This design was run with a modified .lib file in place of the original IHP SG13G2 PDK's. Gate delays, capacitances and power were changed (see the excerpt below), so these are not the results of the original IHP SG13G2. The PDK's .lef, .gds and wire RC files are unchanged.

### src/rtl/hvac_sequencer_if.sv
// hvac_sequencer_if: RUN/temperature inputs and actuator/status outputs of the HVAC sequencer
interface hvac_sequencer_if #(parameter int W = 8);
   logic         RUN;
   logic [W-1:0] TEMP;
   logic [W-1:0] SETPOINT;
   logic         HEAT;
   logic         COOL;
   logic         FAN;
   logic [2:0]   STATE;
   logic         BUSY;
   modport master (output RUN, TEMP, SETPOINT, input HEAT, COOL, FAN, STATE, BUSY);
   modport slave  (input RUN, TEMP, SETPOINT, output HEAT, COOL, FAN, STATE, BUSY);
endinterface

### src/rtl/hvac_sequencer.sv
// hvac_sequencer: heater/cooler/fan sequencing with hysteresis, pre/post ventilation,
// minimum on time and lockout; outputs are registered from the next state
module hvac_sequencer #(
   parameter int W        = 8,
   parameter int HYST     = 2,
   parameter int PRE_CYC  = 4,
   parameter int POST_CYC = 8,
   parameter int MIN_ON   = 16,
   parameter int MIN_OFF  = 16,
   parameter int CW       = 16
) (
   input logic            clk,
   input logic            rst,
   hvac_sequencer_if.slave bus
);
   typedef enum logic [2:0] {
      S_IDLE = 3'd0, S_PRE = 3'd1, S_HEAT = 3'd2, S_COOL = 3'd3, S_POST = 3'd4, S_LOCK = 3'd5
   } state_e;
   localparam logic signed [W+1:0] HY = (W+2)'(HYST);
   state_e              state_q, state_d;
   logic [CW-1:0]       cnt_q, cnt_d;
   logic                cool_mode_q, cool_mode_d;
   logic                heat_q, cool_q, fan_q, busy_q;
   logic                heat_d, cool_d, fan_d, busy_d;
   logic signed [W+1:0] temp_s, sp_s;
   logic                heat_req, cool_req, min_on_met;
   // two guard bits keep SETPOINT +/- HYST from wrapping at either end of the range
   assign temp_s     = $signed({2'b00, bus.TEMP});
   assign sp_s       = $signed({2'b00, bus.SETPOINT});
   assign heat_req   = temp_s < sp_s - HY;
   assign cool_req   = temp_s > sp_s + HY;
   assign min_on_met = cnt_q >= CW'(MIN_ON - 1);
   always_ff @(posedge clk or posedge rst) begin
      if (rst) begin
         state_q     <= S_IDLE;
         cnt_q       <= '0;
         cool_mode_q <= 1'b0;
         heat_q      <= 1'b0;
         cool_q      <= 1'b0;
         fan_q       <= 1'b0;
         busy_q      <= 1'b0;
      end else begin
         state_q     <= state_d;
         cnt_q       <= cnt_d;
         cool_mode_q <= cool_mode_d;
         heat_q      <= heat_d;
         cool_q      <= cool_d;
         fan_q       <= fan_d;
         busy_q      <= busy_d;
      end
   end
   always_comb begin
      state_d     = S_IDLE;
      cool_mode_d = cool_mode_q;
      case (state_q)
         S_IDLE: if (bus.RUN && (heat_req || cool_req)) begin
            state_d     = S_PRE;
            cool_mode_d = cool_req;
         end
         S_PRE:  state_d = !bus.RUN ? S_IDLE :
                           cnt_q == CW'(PRE_CYC - 1) ? (cool_mode_q ? S_COOL : S_HEAT) : S_PRE;
         S_HEAT: state_d = (!bus.RUN || (min_on_met && bus.TEMP >= bus.SETPOINT)) ? S_POST : S_HEAT;
         S_COOL: state_d = (!bus.RUN || (min_on_met && bus.TEMP <= bus.SETPOINT)) ? S_POST : S_COOL;
         S_POST: state_d = cnt_q == CW'(POST_CYC - 1) ? S_LOCK : S_POST;
         S_LOCK: state_d = cnt_q == CW'(MIN_OFF - 1) ? S_IDLE : S_LOCK;
         default: state_d = S_IDLE;
      endcase
      cnt_d = state_d != state_q ? '0 :
              (state_q inside {S_HEAT, S_COOL}) && min_on_met ? cnt_q : cnt_q + CW'(1);
   end
   always_comb begin
      heat_d = state_d == S_HEAT;
      cool_d = state_d == S_COOL;
      fan_d  = state_d inside {S_PRE, S_HEAT, S_COOL, S_POST};
      busy_d = state_d != S_IDLE;
   end
   assign bus.HEAT  = heat_q;
   assign bus.COOL  = cool_q;
   assign bus.FAN   = fan_q;
   assign bus.STATE = state_q;
   assign bus.BUSY  = busy_q;
endmodule

### src/flat_wrapper.sv
// flat-port wrapper written by rule: the top's interface ports become plain ports
module hvac_sequencer_flat 
#(
   parameter int W        = 8,
   parameter int HYST     = 2,
   parameter int PRE_CYC  = 4,
   parameter int POST_CYC = 8,
   parameter int MIN_ON   = 16,
   parameter int MIN_OFF  = 16,
   parameter int CW       = 16
)
  (clk, rst, bus_RUN, bus_TEMP, bus_SETPOINT, bus_HEAT, bus_COOL, bus_FAN, bus_STATE, bus_BUSY);
  hvac_sequencer_if #(.W(W)) bus_i ();
  input logic clk;
  input logic rst;
  input wire logic [$bits(bus_i.RUN)-1:0] bus_RUN;
  input wire logic [$bits(bus_i.TEMP)-1:0] bus_TEMP;
  input wire logic [$bits(bus_i.SETPOINT)-1:0] bus_SETPOINT;
  output wire logic [$bits(bus_i.HEAT)-1:0] bus_HEAT;
  output wire logic [$bits(bus_i.COOL)-1:0] bus_COOL;
  output wire logic [$bits(bus_i.FAN)-1:0] bus_FAN;
  output wire logic [$bits(bus_i.STATE)-1:0] bus_STATE;
  output wire logic [$bits(bus_i.BUSY)-1:0] bus_BUSY;
  assign bus_i.RUN = bus_RUN;
  assign bus_i.TEMP = bus_TEMP;
  assign bus_i.SETPOINT = bus_SETPOINT;
  assign bus_HEAT = bus_i.HEAT;
  assign bus_COOL = bus_i.COOL;
  assign bus_FAN = bus_i.FAN;
  assign bus_STATE = bus_i.STATE;
  assign bus_BUSY = bus_i.BUSY;
  hvac_sequencer #(.W(W), .HYST(HYST), .PRE_CYC(PRE_CYC), .POST_CYC(POST_CYC), .MIN_ON(MIN_ON), .MIN_OFF(MIN_OFF), .CW(CW)) u_core (.clk(clk), .rst(rst), .bus(bus_i));
endmodule
### config.mk
export PLATFORM = ihp-sg13g2
export DESIGN_NAME = hvac_sequencer_flat
export DESIGN_NICKNAME = d
export VERILOG_FILES = /design/src/rtl/hvac_sequencer_if.sv /design/src/rtl/hvac_sequencer.sv /design/src/flat_wrapper.sv
export SDC_FILE = /design/constraint.sdc
export NUM_CORES = 1
export LEC_CHECK = 0
export ABC_AREA = 1
export ABC_CLOCK_PERIOD_IN_PS = 2800
export CAP_MARGIN = 20
export CORE_ASPECT_RATIO = 1.1
export CORE_MARGIN = 18
export CORE_UTILIZATION = 65
export CTS_BUF_LIST = sg13g2_buf_2
export DETAILED_ROUTE_END_ITERATION = 12
export DONT_BUFFER_PORTS = 1
export LIB_FILES = /design/modified/sg13g2_stdcell_typ_1p20V_25C.lib
export MAX_ROUTING_LAYER = Metal4
export PLACE_DENSITY_LB_ADDON = 0.08
export SLEW_MARGIN = 10
export SYNTH_ARGS = -nofsm -noshare
export SYNTH_HDL_FRONTEND = slang
export SYNTH_SLANG_ARGS = --single-unit
### constraint.sdc
create_clock -name clk -period 2.8 [get_ports clk]
set_input_delay 0 -clock clk [delete_from_list [all_inputs] [get_ports clk]]
set_output_delay 0 -clock clk [all_outputs]
set_load 0.02 [all_outputs]
### ihp-sg13g2_excerpts/config.mk
# Some lines of ihp-sg13g2/config.mk
# The design's config.mk overrides what is set with ?=.
export DONT_USE_CELLS += \
sg13g2_lgcp_1 \
sg13g2_sighold \
sg13g2_slgcp_1 \
sg13g2_dfrbp_2
export MIN_ROUTING_LAYER    ?= Metal2
export MAX_ROUTING_LAYER    ?= Metal5
### ihp-sg13g2_excerpts/tech.lef
# Some lines of ihp-sg13g2/lef/sg13g2_tech.lef
LAYER Metal1
  TYPE ROUTING ;
  DIRECTION HORIZONTAL ;
  PITCH 0.42 ;
  WIDTH 0.16 ;
END Metal1
LAYER Metal2
  TYPE ROUTING ;
  DIRECTION VERTICAL ;
  PITCH 0.48 ;
  WIDTH 0.20 ;
END Metal2
LAYER Metal3
  TYPE ROUTING ;
  DIRECTION HORIZONTAL ;
  PITCH 0.42 ;
  WIDTH 0.20 ;
END Metal3
LAYER Metal4
  TYPE ROUTING ;
  DIRECTION VERTICAL ;
  PITCH 0.48 ;
  WIDTH 0.20 ;
END Metal4
LAYER Metal5
  TYPE ROUTING ;
  DIRECTION HORIZONTAL ;
  PITCH 0.42 ;
  WIDTH 0.20 ;
END Metal5
# Some lines of ihp-sg13g2/lef/sg13g2_stdcell.lef
SITE CoreSite
  CLASS CORE ;
  SIZE 0.48 BY 3.78 ;
END CoreSite
### ihp-sg13g2_excerpts/setRC.tcl
# Some lines of ihp-sg13g2/setRC.tcl
# kohm/um and pF/um, for estimates until the routed wires are extracted.
set_layer_rc -layer Metal2 -resistance 2.53519E-03 -capacitance 1.69121E-04
set_layer_rc -layer Metal3 -resistance 1.54329E-03 -capacitance 1.82832E-04
set_layer_rc -layer Metal4 -resistance 6.31424E-04 -capacitance 1.66454E-04
set_layer_rc -layer Metal5 -resistance 6.84051E-04 -capacitance 8.57431E-05
set_wire_rc -signal -resistance 2.07259E-03 -capacitance 1.73072E-04
set_wire_rc -clock -resistance 2.48603E-03 -capacitance 1.44812E-04
### ihp-sg13g2_excerpts/modified/cells.lib
/* modified .lib: these are not the original PDK's values */
/* An excerpt, not the whole library; the values are the modified ones that the flow read. It holds,
   for a selection of cell families, the type with the most total area after synthesis of the first
   run. It also covers part of the worst setup path after synthesis of the first run. Delay tables
   are given for some arcs of that path, cut to the rows and columns near its slews and loads.
   Further tables are examples, with their first few index points only. Everything else is left out.
   */
/* /design/modified/sg13g2_stdcell_typ_1p20V_25C.lib (modified) */
library (sg13g2_stdcell_typ_1p20V_25C) {
  delay_model : table_lookup;
  capacitive_load_unit (1,pf);
  leakage_power_unit : "1pW";
  time_unit : "1ns";
  voltage_unit : "1V";
  nom_voltage : 1.2;
  power_lut_template (POWER_7x7ds1) {
    variable_1 : input_transition_time;
    variable_2 : total_output_net_capacitance;
  }
  lu_table_template (TIMING_DELAY_7x7ds1) {
    variable_1 : input_net_transition;
    variable_2 : total_output_net_capacitance;
  }
  power_lut_template (passive_POWER_7x1ds1) {
    variable_1 : input_transition_time;
  }
  cell (sg13g2_a21o_1) {
    area : 12.7008;
    cell_leakage_power : 348.251;
    pin (X) {
      direction : "output";
      function : "((A1*A2)+B1)";
      timing () {
        related_pin : "A1";
        timing_sense : positive_unate;
        timing_type : combinational;
        cell_rise (TIMING_DELAY_7x7ds1) {
          index_1 ("0.0186, 0.0966");
          index_2 ("0.001, 0.0234, 0.039");
          values ( \
            "0.120345, 0.225675, 0.291255", \
            "0.173798, 0.279314, 0.344862" \
          );
        }
      }
    }
    pin (A1) {
      direction : "input";
      capacitance : 0.00211971;
      rise_capacitance : 0.00211378;
      fall_capacitance : 0.00212565;
    }
    pin (A2) {
      direction : "input";
      capacitance : 0.00218973;
      rise_capacitance : 0.00222408;
      fall_capacitance : 0.00215536;
    }
    pin (B1) {
      direction : "input";
      capacitance : 0.00205267;
      rise_capacitance : 0.00210285;
      fall_capacitance : 0.0020025;
    }
  }
  cell (sg13g2_and2_1) {
    area : 9.072;
    cell_leakage_power : 261.459;
    pin (X) {
      direction : "output";
      function : "(A*B)";
      timing () {
        related_pin : "A";
        timing_sense : positive_unate;
        timing_type : combinational;
        cell_rise (TIMING_DELAY_7x7ds1) {
          index_1 ("0.0186, 0.0966");
          index_2 ("0.001, 0.0234, 0.039");
          values ( \
            "0.079557, 0.162098, 0.214542", \
            "0.118185, 0.201894, 0.254246" \
          );
        }
      }
    }
    pin (A) {
      direction : "input";
      capacitance : 0.00213575;
      rise_capacitance : 0.00213727;
      fall_capacitance : 0.00213422;
    }
    pin (B) {
      direction : "input";
      capacitance : 0.00213034;
      rise_capacitance : 0.00217518;
      fall_capacitance : 0.0020855;
    }
  }
  cell (sg13g2_buf_8) {
    area : 23.5872;
    cell_leakage_power : 1267.62;
    pin (X) {
      direction : "output";
      function : "A";
      timing () {
        related_pin : "A";
        timing_sense : positive_unate;
        timing_type : combinational;
        cell_fall (TIMING_DELAY_7x7ds1) {
          index_1 ("0.0186, 0.0966, 0.174");
          index_2 ("0.001, 0.1872, 0.312");
          values ( \
            "0.0750186, 0.153015, 0.195519", \
            "0.119236, 0.198672, 0.241248", \
            "0.148675, 0.230686, 0.27328" \
          );
        }
      }
    }
    pin (A) {
      direction : "input";
      capacitance : 0.00668131;
      rise_capacitance : 0.0067929;
      fall_capacitance : 0.00656972;
    }
  }
  cell (sg13g2_dfrbpq_1) {
    area : 48.9888;
    cell_leakage_power : 684.091;
    pin (Q) {
      direction : "output";
      function : "IQ";
      timing () {
        related_pin : "CLK";
        timing_sense : non_unate;
        timing_type : rising_edge;
        cell_fall (TIMING_DELAY_7x7ds1) {
          index_1 ("0.0186, 0.0966, 0.174");
          index_2 ("0.001, 0.0234");
          values ( \
            "0.240685, 0.326224", \
            "0.299355, 0.385091", \
            "0.338796, 0.424487" \
          );
        }
      }
    }
    pin (CLK) {
      direction : "input";
      capacitance : 0.00229883;
      rise_capacitance : 0.00246456;
      fall_capacitance : 0.00210549;
      internal_power () {
        rise_power (passive_POWER_7x1ds1) {
          index_1 ("0.0186, 0.0966");
          values ( \
            "0.0113782, 0.0109803" \
          );
        }
      }
    }
    pin (D) {
      direction : "input";
      capacitance : 0.00117828;
      rise_capacitance : 0.00116991;
      fall_capacitance : 0.00118667;
    }
    pin (RESET_B) {
      direction : "input";
      capacitance : 0.00422193;
      rise_capacitance : 0.00423017;
      fall_capacitance : 0.00421506;
    }
    ff (IQ,IQN) {
      clear : "RESET_B'";
      clocked_on : "CLK";
      next_state : "D";
    }
  }
  cell (sg13g2_inv_1) {
    area : 5.4432;
    cell_leakage_power : 102.695;
    pin (Y) {
      direction : "output";
      function : "!(A)";
      internal_power () {
        related_pin : "A";
        rise_power (POWER_7x7ds1) {
          index_1 ("0.0186, 0.0966, 0.174");
          index_2 ("0.001, 0.0234, 0.039");
          values ( \
            "0.00183723, 0.00236256, 0.00235534", \
            "0.00183668, 0.00207013, 0.00216289", \
            "0.00205869, 0.00200273, 0.00205877" \
          );
        }
      }
    }
    pin (A) {
      direction : "input";
      capacitance : 0.00237998;
      rise_capacitance : 0.00242294;
      fall_capacitance : 0.00233704;
    }
  }
  cell (sg13g2_inv_2) {
    area : 7.2576;
    pin (Y) {
      direction : "output";
      function : "!(A)";
      timing () {
        related_pin : "A";
        timing_sense : negative_unate;
        timing_type : combinational;
        cell_rise (TIMING_DELAY_7x7ds1) {
          index_1 ("0.0186, 0.0966, 0.174");
          index_2 ("0.001, 0.0468");
          values ( \
            "0.0237828, 0.112122", \
            "0.0447725, 0.168532", \
            "0.0549642, 0.21294" \
          );
        }
      }
    }
    pin (A) {
      direction : "input";
      capacitance : 0.00471015;
      rise_capacitance : 0.00479441;
      fall_capacitance : 0.00462588;
    }
  }
  cell (sg13g2_nand2_1) {
    area : 7.2576;
    cell_leakage_power : 152.742;
    pin (Y) {
      direction : "output";
      function : "!(A*B)";
      timing () {
        related_pin : "A";
        timing_sense : negative_unate;
        timing_type : combinational;
        cell_fall (TIMING_DELAY_7x7ds1) {
          index_1 ("0.0186, 0.0966, 0.174, 0.3294");
          index_2 ("0.001, 0.0234");
          values ( \
            "0.0358777, 0.147729", \
            "0.0629881, 0.197063", \
            "0.0782695, 0.239426", \
            "0.0991675, 0.306014" \
          );
        }
      }
      internal_power () {
        related_pin : "B";
        rise_power (POWER_7x7ds1) {
          index_1 ("0.0186, 0.0966");
          index_2 ("0.001, 0.0234, 0.039");
          values ( \
            "0.00141943, 0.00152679, 0.00150883", \
            "0.00130842, 0.00142773, 0.00143152" \
          );
        }
      }
    }
    pin (A) {
      direction : "input";
      capacitance : 0.00242418;
      rise_capacitance : 0.00245922;
      fall_capacitance : 0.00238914;
    }
    pin (B) {
      direction : "input";
      capacitance : 0.00250162;
      rise_capacitance : 0.00260067;
      fall_capacitance : 0.00240257;
    }
  }
  cell (sg13g2_nor2_2) {
    area : 10.8864;
    cell_leakage_power : 305.184;
    pin (Y) {
      direction : "output";
      function : "!(A+B)";
      timing () {
        related_pin : "A";
        timing_sense : negative_unate;
        timing_type : combinational;
        cell_rise (TIMING_DELAY_7x7ds1) {
          index_1 ("0.0186, 0.0966, 0.174");
          index_2 ("0.001, 0.0234, 0.039");
          values ( \
            "0.0646071, 0.174173, 0.248558", \
            "0.102874, 0.224513, 0.300204", \
            "0.122328, 0.263597, 0.343703" \
          );
        }
      }
    }
    pin (A) {
      direction : "input";
      capacitance : 0.00406232;
      rise_capacitance : 0.00403032;
      fall_capacitance : 0.00409433;
    }
    pin (B) {
      direction : "input";
      capacitance : 0.00392302;
      rise_capacitance : 0.00402578;
      fall_capacitance : 0.00382026;
    }
  }
  cell (sg13g2_o21ai_1) {
    area : 9.072;
    cell_leakage_power : 143.103;
    pin (Y) {
      direction : "output";
      function : "!((A1+A2)*B1)";
      timing () {
        related_pin : "A1";
        timing_sense : negative_unate;
        timing_type : combinational;
        cell_rise (TIMING_DELAY_7x7ds1) {
          index_1 ("0.0186, 0.0966, 0.174");
          index_2 ("0.001, 0.0234, 0.039");
          values ( \
            "0.0621626, 0.207973, 0.307815", \
            "0.0886739, 0.23811, 0.338215", \
            "0.105912, 0.263901, 0.364373" \
          );
        }
      }
    }
    pin (A1) {
      direction : "input";
      capacitance : 0.00350641;
      rise_capacitance : 0.00360275;
      fall_capacitance : 0.00341008;
    }
    pin (A2) {
      direction : "input";
      capacitance : 0.00347422;
      rise_capacitance : 0.00366864;
      fall_capacitance : 0.00327981;
    }
    pin (B1) {
      direction : "input";
      capacitance : 0.00333802;
      rise_capacitance : 0.0034316;
      fall_capacitance : 0.00324443;
    }
  }
  cell (sg13g2_xnor2_1) {
    area : 14.5152;
    cell_leakage_power : 204.505;
    pin (Y) {
      direction : "output";
      function : "!(A^B)";
      timing () {
        related_pin : "A";
        timing_sense : non_unate;
        timing_type : combinational;
        cell_rise (TIMING_DELAY_7x7ds1) {
          index_1 ("0.0186, 0.0966, 0.174");
          index_2 ("0.001, 0.0234");
          values ( \
            "0.083226, 0.285215", \
            "0.125365, 0.334432", \
            "0.151542, 0.376942" \
          );
        }
      }
    }
    pin (A) {
      direction : "input";
      capacitance : 0.00432878;
      rise_capacitance : 0.00435433;
      fall_capacitance : 0.00430322;
    }
    pin (B) {
      direction : "input";
      capacitance : 0.003918;
      rise_capacitance : 0.0039344;
      fall_capacitance : 0.0039016;
    }
  }
}
Results with the modified .lib:
### The excerpt's cells in the synthesized netlist of the first run

Instances and area:

| cell | count | area (µm²) |
|---|---|---|
| dfrbpq_1 | 24 | 1175.7 |
| nand2_1 | 93 | 675.0 |
| inv_1 | 64 | 348.4 |
| nor2_2 | 17 | 185.1 |
| o21ai_1 | 19 | 172.4 |
| a21o_1 | 3 | 38.1 |
| inv_2 | 4 | 29.0 |
| xnor2_1 | 2 | 29.0 |
| buf_8 | 1 | 23.6 |
| and2_1 | 1 | 9.1 |
| types not in the excerpt (10) | 89 | 872.7 |
| total | 317 | 3558.0 |

### Worst setup path after synthesis of the first run, arc by arc

No wires, ideal clock.

| launch | value |
|---|---|
| path kind | reg-to-reg |
| clock arrival at the launching flip-flop | 0.0000 ns |

Arc by arc:

| cell | timing arc | edges | input transition (ns) | fanout | load (pF) | cell delay (ns) |
|---|---|---|---|---|---|---|
| dfrbpq_1 | CLK->Q | rise->fall | 0.0000 | 4 | 0.0097 | 0.2598 |
| inv_1 | A->Y | fall->rise | 0.0614 | 3 | 0.0073 | 0.0704 |
| nand4_1 | B->Y | rise->fall | 0.0606 | 1 | 0.0040 | 0.1305 |
| nor3_2 | B->Y | fall->rise | 0.1029 | 4 | 0.0098 | 0.2147 |
| nand2_1 | A->Y | rise->fall | 0.1780 | 1 | 0.0024 | 0.0892 |
| nand2b_1 | B->Y | fall->rise | 0.0651 | 2 | 0.0051 | 0.0659 |
| nand2_1 | A->Y | rise->fall | 0.0524 | 1 | 0.0046 | 0.0673 |
| inv_2 | A->Y | fall->rise | 0.0531 | 2 | 0.0052 | 0.0426 |
| nand2_1 | B->Y | rise->fall | 0.0329 | 1 | 0.0023 | 0.0539 |
| inv_1 | A->Y | fall->rise | 0.0427 | 1 | 0.0050 | 0.0523 |
| nand2_2 | B->Y | rise->fall | 0.0441 | 1 | 0.0038 | 0.0568 |
| nor2_2 | B->Y | fall->rise | 0.0332 | 2 | 0.0072 | 0.0895 |
| nand3_1 | A->Y | rise->fall | 0.0822 | 1 | 0.0046 | 0.1048 |
| nand2_2 | B->Y | fall->rise | 0.0864 | 6 | 0.0170 | 0.0884 |
| nand2_2 | A->Y | rise->fall | 0.0702 | 2 | 0.0089 | 0.0730 |
| buf_8 | A->X | fall->fall | 0.0571 | 10 | 0.0393 | 0.1130 |
| nor2_2 | A->Y | fall->rise | 0.0373 | 1 | 0.0012 | 0.0746 |

| end of the path | value |
|---|---|
| data arrival time | 1.6467 ns |
| data required time | 2.6017 ns |
| slack | 0.9550 ns |

Results with the modified .lib:
==> results of run 1 <==
-- routing by layer --
| layer | global-route usage | routed length, microns | vias to the layer above |
|---|---|---|---|
| Metal5 | - | 0 | - |
| Metal4 | 0 | 158 | 0 |
| Metal3 | 0.0966 | 2180 | 38 |
| Metal2 | 0.199 | 3340 | 760 |
| Metal1 | - | - | 1017 |
-- registers in the layout, indices dropped and copies added, names as in the netlist --
signal	count
u_core.bus.STATE	3
u_core.bus.FAN	1
u_core.cool_mode_q	1
u_core.bus.COOL	1
u_core.bus.HEAT	1
u_core.bus.BUSY	1
u_core.cnt_q	16
-- synth_stat cells, drive strengths merged --
library cell,n,area (sq um)
a21o,3,38.1
and2,1,9.07
buf,1,23.6
dfrbpq,24,1180
inv,68,377
nand2,107,827
nand2b,14,127
nand3,34,308
nand4,10,109
nor2,23,229
nor2b,1,9.07
nor3,6,76.2
nor4,3,32.7
o21ai,19,172
xnor2,2,29.0
xor2,1,14.5
-- path summary, 6_finish.rpt --
path                                    start                  end  cells after the start
setup / recovery              u_core.cnt_q[8]     u_core.cnt_q[13]                     16
hold / removal                            rst      u_core.cnt_q[7]                      1
setup reg to reg              u_core.cnt_q[8]     u_core.cnt_q[13]                     16
hold reg to reg            u_core.cool_mode_q   u_core.cool_mode_q                      2
max in group asynchronous                 rst     u_core.cnt_q[11]                      3
min in group clk                      bus_RUN  u_core.bus.STATE[2]                      2
-- metrics by stage --
| stage | hold WS, ns | util | cell area (sq um) | power (mW) | cells |
|---|---|---|---|---|---|
| floorplan | 0.254 | - | 3560 | 0.787 | 317 |
| global placement | 0.256 | 0.674 | 3570 | 0.809 | 321 |
| detailed placement | 0.275 | 0.674 | 3570 | 0.816 | 321 |
| CTS | 0.0217 | 0.683 | 3620 | 0.909 | 326 |
| global route | 0.00228 | 0.683 | 3620 | 0.951 | 326 |
| finish | 0.0237 | 0.683 | 3620 | 0.908 | 326 |
-- worst register-to-register path, stage by stage, from the launching register on --
cell      delay (ns)
dfrbpq_1        0.31
inv_1           0.11
nand3_1         0.15
nor3_2          0.26
nand3_1         0.18
o21ai_1         0.13
nand2_1         0.10
inv_1           0.07
nand2_2         0.07
nor2_2          0.12
nand3_1         0.13
nand2_2         0.12
nand2_2         0.15
buf_1           0.19
inv_1           0.07
nand2_1         0.06
inv_1           0.04
-- logic make-up after synthesis --
logic type,Yosys count
simple gates,199
xor+xnor,3
flops,24
buf+inv,69
compound gates,22
-- power groups by stage --
stage | clock (mW) | combinational [mW] | sequential [mW]
3_3_place_gp | 0 | 0.204 | 0.605
3_5_place_dp | 0 | 0.209 | 0.607
2_1_floorplan | 0 | 0.191 | 0.596
4_1_cts | 0.100 | 0.211 | 0.597
5_1_grt | 0.111 | 0.240 | 0.600
6_report | 0.0987 | 0.212 | 0.597
-- cell type report --
cell class | count | share of cell area
sequential | 24 | 0.325
clock buffer | 5 | 0.0125
timing repair buffer | 5 | 0.0100
multi-input combinational | 224 | 0.548
inverter | 68 | 0.104
==> metrics.csv, run 1 <==
stage,metric,value,unit
power_and_ir_drop,p_comb_frac,0.234,
finish,layout-drive-gt1-share,0.132,
worst_setup_path,path_delay_family,simple AND/OR/NAND/NOR gates,
synthesis,synth_nets,336,
synthesis,syn_area,0.00356,sq mm
worst_setup_path,critPathMaxFanout,6,
clock_tree,clkTransAtPathRegs,0.08,ns
detailed_routing,wl,5680,microns
clock_tree,h-tree-depth,2,
detailed_routing,drt_first_pass_iters,4,
synthesis,ys_seq_area_frac,0.330,
power_and_ir_drop,powerDensity,251,mW/mm^2
clock_tree,clkSinkCount,24,
synthesis,synth.distinct_cells,20,
sta,finalHoldViolCount,0,
sta,fin_crit,2.43,ns
synthesis,yosys_warnings,1,
place,pre_cts_ws,0.449,ns
floorplan,ios,26,
synthesis,syn_inst,317,
power_and_ir_drop,power_switching,243,uW
clock_tree,cts_root_buf,buf_2,
floorplan,coreArea,0.00530,sq mm
finish,seqCellArea,0.00118,sq mm
synthesis,synth_comb_area_leader,simple AND/OR/NAND/NOR gates,
sta,drv_fanout,0,
floorplan,fp-row-count,20,
worst_setup_path,path_cells,inv_1 -> nand3_1 -> nor3_2 -> nand3_1 -> o21ai_1 -> nand2_1 -> inv_1 -> nand2_2 -> nor2_2 -> nand3_1 -> nand2_2 -> nand2_2 -> buf_1 -> inv_1 -> nand2_1 -> inv_1,
worst_setup_path,cp_data_required_time,2.85,ns
detailed_routing,avgViaCountPerCell,5.57,
sta,skew,0.00898,ns
clock_tree,cts_tree,built,
worst_hold_path,worst_hold_path_type,in -> async,
run_status,status,finished clean,
sta,report.final.slew_viol_count,0,
worst_setup_path,setup.worst_path.class,reg -> reg,
flow_run,drv_cap,0,
finish,nNetsFinal,347,
synthesis,ys_ff_latch,24,
detailed_routing,drc_errors,0,
finish,multi_input_area,0.00198,sq mm
synthesis,synth_compound_area_frac,0.0592,
floorplan,start_util,0.672,
worst_setup_path,cp-end-kind,register,
detailed_routing,drt_iter0_drc,112,
sta,tightest_slew,0.409,ns
power_and_ir_drop,leakagePower,146,nW
global_routing,grt_pass1_vias,1748,
worst_setup_path,r2r_slack,0.37,ns
floorplan,die_x,107,microns
detailed_routing,num_vias,1815,
sta,relSlewSlack,0.837,
synthesis,synth_area_per_cell,11.2,sq um
clock_tree,post-cts-setup-buffers,0,
global_routing,overflow,0,
synthesis,synth_xor_area_frac,0.0122,
global_routing,antenna_found_initial,0,
finish,syn_to_final_growth,1.63,%
place,port_buffers,0,
floorplan,dieHeight,114,microns
clock_tree,clkLatencyLatePin,0.23,ns
finish,layout_common_cells,"nand2_1, inv_1, nand3_1, dfrbpq_1, o21ai_1",
worst_setup_path,cp_slowest_stage_delay,0.31,ns
sta,fin_crit_sh,0.868,
place,hpwl,4770,microns
power_and_ir_drop,ir_worst_vdd,3600,uV
sta,rsz0062_at_grt,false,
clock_tree,holdBufCountCts,0,
worst_setup_path,cp-start-kind,register,
finish,num_antenna_cells,0,
clock_tree,cts_buffer_depth,2,
worst_setup_path,crit_top_cell,inv_1,
worst_setup_path,critPathArrivalTime,2.48,ns
finish,layout_commonest_cell,nand2_1,
worst_setup_path,crit_slowest_cell,dfrbpq_1,
worst_setup_path,cp.buffers_inverters,5,
place,finalWeightedCongestion,0.549,
global_routing,grt_max_degree,9,
power_and_ir_drop,internal-power,664,uW
floorplan,floorplan.die_area,0.0121,sq mm
floorplan,n_tap_cell,0,
finish,num-fill-cells,296,
sta,setup_slack,0.371,ns
detailed_routing,ant_nets,0,
clock_tree,cts_buffers,5,
sta,max_freq,412,MHz
power_and_ir_drop,pwr-share-seq,0.657,
clock_tree,cts.repair.resized,0,
synthesis,synthSimpleGateAreaFrac,0.485,
power_and_ir_drop,switching_share,0.268,
sta,tns,0,ns
synthesis,synth_mux_area_frac,0,
detailed_routing,wl_per_cell,17.4,microns
sta,setup_viol,0,
global_routing,grt_pass1_wl,9550,microns
power_and_ir_drop,p_clk_frac,0.109,
global_routing,grt_use_total,0.0984,
Power figures use the tool's default switching activity.
==> inputs of run 2 (changes only) <==
- CELL_PAD_IN_SITES_DETAIL_PLACEMENT: not set -> 1
- CELL_PAD_IN_SITES_GLOBAL_PLACEMENT: not set -> 2
- CORE_UTILIZATION: 65 -> 41
Results with the modified .lib:
==> run 2 against run 1 <==
Compared with the run above: via count is 2.9% higher; clock-buffer cell count stayed put; hold slack better by 0.060 ns; critical endpoint unchanged; wire length is 17% higher; critical path depth is 2 higher.
==> metrics.csv, run 2 (synthesis gave the netlist of run 1 again) <==
stage,metric,value,unit,change
worst_setup_path,critPathArrivalTime,2.49,ns,was 2.48 ns
finish,design_area,0.00362,sq mm,about the same
detailed_routing,drt_iter0_drc,41,,was 112
sta,fin_crit,2.43,ns,about the same
power_and_ir_drop,p_comb_frac,0.252,,was 0.234
finish,top_register,u_core.cnt_q,,unchanged
detailed_routing,wl,6650,microns,was 5680 microns
sta,max_freq,412,MHz,about the same
place,port_buffers,0,,unchanged
worst_hold_path,worst_hold_path_type,in -> reg,,was in -> async
sta,fin_crit_sh,0.867,,was 0.868
clock_tree,cts_buffer_depth,2,,unchanged
worst_setup_path,critPathMaxFanout,7,,was 6
place,placed_area,0.00358,sq mm,was 0.00357 sq mm
power_and_ir_drop,p_clk_frac,0.109,,about the same
detailed_routing,drt_first_pass_iters,4,,unchanged
clock_tree,cts_buffers,5,,unchanged
finish,layout-drive-gt1-share,0.131,,was 0.132
finish,nNetsFinal,348,,was 347
sta,rsz0062_at_grt,false,,unchanged
detailed_routing,wl_metal2,3980,microns,was 3340 microns
floorplan,ios,26,,unchanged
global_routing,grt_pass1_vias,1967,,was 1748
power_and_ir_drop,power_switching,248,uW,was 243 uW
detailed_routing,wl_per_cell,20.3,microns,was 17.4 microns
finish,layout_commonest_cell,nand2_1,,unchanged
clock_tree,clkLatencyLatePin,0.23,ns,about the same
floorplan,fp-row-count,25,,was 20
clock_tree,cts_tree,built,,unchanged
sta,skew,0.00906,ns,was 0.00898 ns
detailed_routing,avgViaCountPerCell,5.71,,was 5.57
clock_tree,cts.repair.resized,0,,unchanged
power_and_ir_drop,pwr-share-seq,0.639,,was 0.657
global_routing,antenna_found_initial,0,,unchanged
clock_tree,clkTransAtPathRegs,0.07,ns,was 0.08 ns
worst_hold_path,worstHoldPathCells,2,,
power_and_ir_drop,ir_worst_vdd,1900,uV,was 3600 uV
detailed_routing,wl_metal4,65,microns,was 158 microns
floorplan,n_tap_cell,0,,unchanged
finish,syn_to_final_growth,1.84,%,was 1.63%
place,pre_cts_ws,0.402,ns,was 0.449 ns
finish,num_antenna_cells,0,,unchanged
detailed_routing,dr_wl_metal3,2600,microns,was 2180 microns
flow_run,drv_cap,0,,unchanged
finish,largest_reg_flops,16,,unchanged
worst_setup_path,setup.worst_path.class,reg -> reg,,unchanged
floorplan,coreArea,0.00835,sq mm,was 0.00530 sq mm
sta,drv_fanout,0,,unchanged
sta,relSlewSlack,0.848,,was 0.837
sta,tightest_slew,0.382,ns,was 0.409 ns
finish,layout_common_cells,"nand2_1, inv_1, nand3_1, dfrbpq_1, o21ai_1",,unchanged
sta,setup_slack,0.373,ns,was 0.371 ns
floorplan,dieHeight,134,microns,was 114 microns
clock_tree,holdBufCountCts,0,,unchanged
sta,setup_viol,0,,unchanged
power_and_ir_drop,switching_share,0.271,,was 0.268
sta,report.final.slew_viol_count,0,,unchanged
global_routing,grt_use_total,0.0824,,was 0.0984
run_status,status,finished clean,,unchanged
power_and_ir_drop,internal-power,666,uW,was 664 uW
sta,tns,0,ns,unchanged
sta,finalHoldViolCount,0,,unchanged
worst_setup_path,reg2reg_depth,18,,was 16
worst_setup_path,cp_data_required_time,2.86,ns,was 2.85 ns
global_routing,grt_max_degree,9,,unchanged
floorplan,start_util,0.426,,was 0.672
worst_setup_path,cp-start-kind,register,,unchanged
clock_tree,h-tree-depth,2,,unchanged
detailed_routing,drc_errors,0,,unchanged
place,hpwl,5690,microns,was 4770 microns
detailed_routing,ant_nets,0,,unchanged
worst_setup_path,cp-end-kind,register,,unchanged
floorplan,floorplan.die_area,0.0167,sq mm,was 0.0121 sq mm
clock_tree,clkSinkCount,24,,unchanged
power_and_ir_drop,leakagePower,300,nW,was 146 nW
floorplan,die_x,125,microns,was 107 microns
clock_tree,post-cts-setup-buffers,0,,unchanged
global_routing,overflow,0,,unchanged
place,finalWeightedCongestion,0.543,,was 0.549
power_and_ir_drop,powerDensity,252,mW/mm^2,was 251 mW/mm^2
global_routing,grt_pass1_wl,11300,microns,was 9550 microns
detailed_routing,num_vias,1867,,was 1815
clock_tree,cts_root_buf,buf_2,,unchanged
==> run 2: cell types whose count changed in the layout (fill, tap and decap cells not counted), sizes merged <==
cell | previous run | this run
buf | 10 | 11
==> run 2: layer usage <==
metal | track usage | share of wire
Metal3 | 0.0799 | 0.39
Metal4 | 0 | 0.0098
Metal5 | - | 0
Metal2 | 0.168 | 0.60
==> run 2: power groups by stage <==
stage	logic, mW	registers, mW	clock network, mW
after floorplan	0.191	0.596	0
after global placement	0.234	0.595	0
after detailed placement	0.235	0.596	0
after CTS	0.235	0.585	0.104
after global routing	0.265	0.586	0.119
final	0.230	0.584	0.0998
==> run 2: worst paths after layout <==
kind	startpoint	to	slack, ns
worst max-delay path	u_core.cnt_q[9]	u_core.cnt_q[13]	0.37
max in group asynchronous	rst	u_core.bus.HEAT	2.33
worst max register to register	u_core.cnt_q[9]	u_core.cnt_q[13]	0.37
worst min-delay path	bus_RUN	u_core.bus.STATE[2]	0.08
worst min register to register	u_core.cool_mode_q	u_core.cool_mode_q	0.47
min in group asynchronous	rst	u_core.cnt_q[8]	0.16
==> run 2: critical path, stage by stage, from the launching register on <==
cell and delay, ns:
dfrbpq_1 0.33, inv_1 0.09, nand4_1 0.18, nor3_2 0.27, nand2_1 0.11, nand2b_1 0.08
nand2_1 0.08, inv_2 0.06, nand2_1 0.06, inv_1 0.06, nand2_2 0.06, nor2_2 0.11
nand3_1 0.13, nand2_2 0.11, nand2_2 0.18, buf_1 0.19, inv_1 0.06, nand2_1 0.06
inv_1 0.04
==> run 2: area by class of cell <==
cell class                      instances  area (sq um)
Fill cell                             668          4720
Multi-Input combinational cell        224          1980
Sequential cell                        24          1180
Inverter                               68           377
Clock buffer                            5          45.4
Timing Repair Buffer                    6          43.5
==> run 2: metrics by stage <==
stage               std cells  power [mW]  hold WS, ns   util
global route              327       0.971       0.0337  0.434
global placement          322       0.829        0.316  0.429
CTS                       327       0.924       0.0735  0.434
detailed placement        322       0.830        0.314  0.429
floorplan                 317       0.787        0.254      -
finish                    327       0.914       0.0834  0.434
==> inputs of run 3 (changes only) <==
- CAP_MARGIN: 20 -> 10
- PLACE_DENSITY: not set -> 0.86
- PLACE_DENSITY_LB_ADDON: 0.08 -> not set
- SLEW_MARGIN: 10 -> 20
Results with the modified .lib:
==> run 3 against run 2 <==
Compared with the run above: worst setup slack worse by 0.070 ns; wire length is 1.7% lower; global-route usage down 0.40 points; via count down 3.2%; non-clock buffer count did not move; maximum frequency down 2.8%; critical path depth rose by 1; register-to-register slack lost 0.07 ns; clock power about the same; clock skew rose by 0.0035 ns; critical path type unchanged; largest cell class unchanged.
==> metrics.csv, run 3 (synthesis gave the netlist of run 1 again) <==
stage,metric,value,unit,change
worst_setup_path,cp-start-kind,register,,unchanged
detailed_routing,ant_nets,0,,unchanged
power_and_ir_drop,powerDensity,253,mW/mm^2,was 252 mW/mm^2
worst_setup_path,r2r_slack,0.30,ns,was 0.37 ns
clock_tree,cts_buffers,5,,unchanged
global_routing,metal3_usage,0.0799,,unchanged
sta,skew,0.0126,ns,was 0.00906 ns
finish,num-fill-cells,671,,was 668
worst_setup_path,reg2reg_depth,19,,was 18
global_routing,grtUsagemetal2,0.155,,was 0.168
global_routing,grt_max_degree,9,,unchanged
worst_setup_path,setup.worst_path.class,reg -> reg,,unchanged
flow_run,drv_cap,0,,unchanged
detailed_routing,drt_iter0_drc,58,,was 41
power_and_ir_drop,ir_worst_vdd,2680,uV,was 1900 uV
sta,fin_crit_sh,0.892,,was 0.867
worst_setup_path,cp_data_required_time,2.88,ns,was 2.86 ns
place,hpwl,5540,microns,was 5690 microns
floorplan,coreArea,0.00835,sq mm,unchanged
sta,relSlewSlack,0.861,,was 0.848
clock_tree,cts_root_buf,buf_2,,unchanged
sta,tns,0,ns,unchanged
floorplan,die_x,125,microns,unchanged
global_routing,overflow,0,,unchanged
run_status,status,finished clean,,unchanged
global_routing,top_usage_layer,Metal2,,unchanged
finish,fin_cells,327,,unchanged
clock_tree,clkLatencyLatePin,0.24,ns,was 0.23 ns
sta,max_freq,400,MHz,was 412 MHz
clock_tree,cts_tree,built,,unchanged
clock_tree,holdBufCountCts,0,,unchanged
finish,top_register,u_core.cnt_q,,unchanged
worst_setup_path,reg2reg_from,u_core.cnt_q[8],,was u_core.cnt_q[9]
sta,fin_crit,2.50,ns,was 2.43 ns
sta,rsz0062_at_grt,false,,unchanged
detailed_routing,avgViaCountPerCell,5.53,,was 5.71
place,finalWeightedCongestion,0.545,,was 0.543
floorplan,fp-row-count,25,,unchanged
sta,report.final.slew_viol_count,0,,unchanged
sta,setup_viol,0,,unchanged
place,port_buffers,0,,unchanged
floorplan,ios,26,,unchanged
worst_hold_path,worst_hold_path_type,in -> async,,was in -> reg
finish,largest_reg_flops,16,,unchanged
finish,layout-drive-gt1-share,0.131,,unchanged
floorplan,start_util,0.426,,unchanged
finish,num_antenna_cells,0,,unchanged
clock_tree,post-cts-setup-buffers,0,,unchanged
worst_setup_path,cp-end-kind,register,,unchanged
floorplan,dieHeight,134,microns,unchanged
sta,finalHoldViolCount,0,,unchanged
clock_tree,clkTransAtPathRegs,0.08,ns,was 0.07 ns
clock_tree,cts.repair.resized,0,,unchanged
clock_tree,cts_buffer_depth,2,,unchanged
power_and_ir_drop,leakagePower,298,nW,was 300 nW
global_routing,grt_pass1_wl,11000,microns,was 11300 microns
floorplan,floorplan.die_area,0.0167,sq mm,unchanged
worst_setup_path,rr_endpoint,u_core.cnt_q[13],,unchanged
detailed_routing,wl_per_cell,20.0,microns,was 20.3 microns
global_routing,grt_pass1_vias,1918,,was 1967
clock_tree,clkSinkCount,24,,unchanged
global_routing,antenna_found_initial,0,,unchanged
floorplan,n_tap_cell,0,,unchanged
sta,drv_fanout,0,,unchanged
global_routing,grt_use_total,0.0784,,was 0.0824
place,dpl.cell_count,322,,unchanged
detailed_routing,drc_errors,0,,unchanged
clock_tree,h-tree-depth,2,,unchanged
finish,layout_common_cells,"nand2_1, inv_1, nand3_1, dfrbpq_1, o21ai_1",,unchanged
worst_setup_path,critPathMaxFanout,7,,unchanged
finish,layout_commonest_cell,nand2_1,,unchanged
finish,nNetsFinal,348,,unchanged
detailed_routing,wl,6540,microns,was 6650 microns
sta,tightest_slew,0.347,ns,was 0.382 ns
detailed_routing,drt_first_pass_iters,4,,unchanged
detailed_routing,num_vias,1808,,was 1867
finish,syn_to_final_growth,1.84,%,unchanged
worst_setup_path,critPathArrivalTime,2.58,ns,was 2.49 ns
global_routing,grt_use_metal4,0,,unchanged
[run 3: cell counts in the layout (fill, tap and decap cells not counted)]
No cell type changed its count.
[run 3: power by group]
group          switching, mW  internal, mW
Sequential            0.0325         0.551
Combinational          0.156        0.0742
Clock                 0.0630        0.0402
Total                  0.251         0.666
[run 3: stage by stage]
| stage | setup WS [ns] | power (mW) | cell area, sq um | hold slack (ns) | util |
|---|---|---|---|---|---|
| global placement | 0.467 | 0.819 | 3580 | 0.274 | 0.429 |
| CTS | 0.305 | 0.922 | 3620 | 0.0327 | 0.434 |
| finish | 0.302 | 0.917 | 3620 | 0.0274 | 0.434 |
| global route | 0.00395 | 0.969 | 3620 | 0.0375 | 0.434 |
| floorplan | 0.955 | 0.787 | 3560 | 0.254 | - |
| detailed placement | 0.354 | 0.827 | 3580 | 0.278 | 0.429 |
[run 3: layout make-up]
| cell class | count | area, sq um | area share |
|---|---|---|---|
| multi-input cells | 224 | 1980 | 0.547 |
| flip-flops and latches | 24 | 1180 | 0.324 |
| inverters | 68 | 377 | 0.104 |
| clock buffers | 5 | 45.4 | 0.0125 |
| repair buffers | 6 | 43.5 | 0.0120 |
[run 3: how the worst max path moves through the flow]
stage,from,to,slack (ns),depth (start not counted)
finish,u_core.cnt_q[8],u_core.cnt_q[13],0.30,19
global route,u_core.cnt_q[8],u_core.cnt_q[13],0.004,19
CTS,u_core.cnt_q[8],u_core.cnt_q[13],0.30,19
detailed placement,u_core.cnt_q[8],u_core.cnt_q[13],0.35,17
global placement,u_core.cnt_q[9],u_core.cnt_q[13],0.47,19
floorplan,u_core.cnt_q[9],u_core.cnt_q[15],0.95,16
[run 3: per-layer routing]
layer,up-vias,wire (microns)
Metal5,-,0
Metal4,0,15
Metal3,2,2700
Metal2,784,3820
Metal1,1022,-
[run 3: critical path, stage by stage (launching register included)]
cell and delay [ns]:
dfrbpq_1 0.32, inv_1 0.14, nand3_1 0.21, nor3_2 0.27, nand2_1 0.10, nand2b_1 0.08, nand2_1 0.09, inv_2 0.06
nand2_1 0.06, inv_1 0.06, nand2_2 0.07, nor2_2 0.11, nand2_2 0.10, nand2_2 0.05, nand2_2 0.13, nand2_2 0.12
buf_1 0.22, inv_1 0.08, nand2_1 0.05, inv_1 0.04
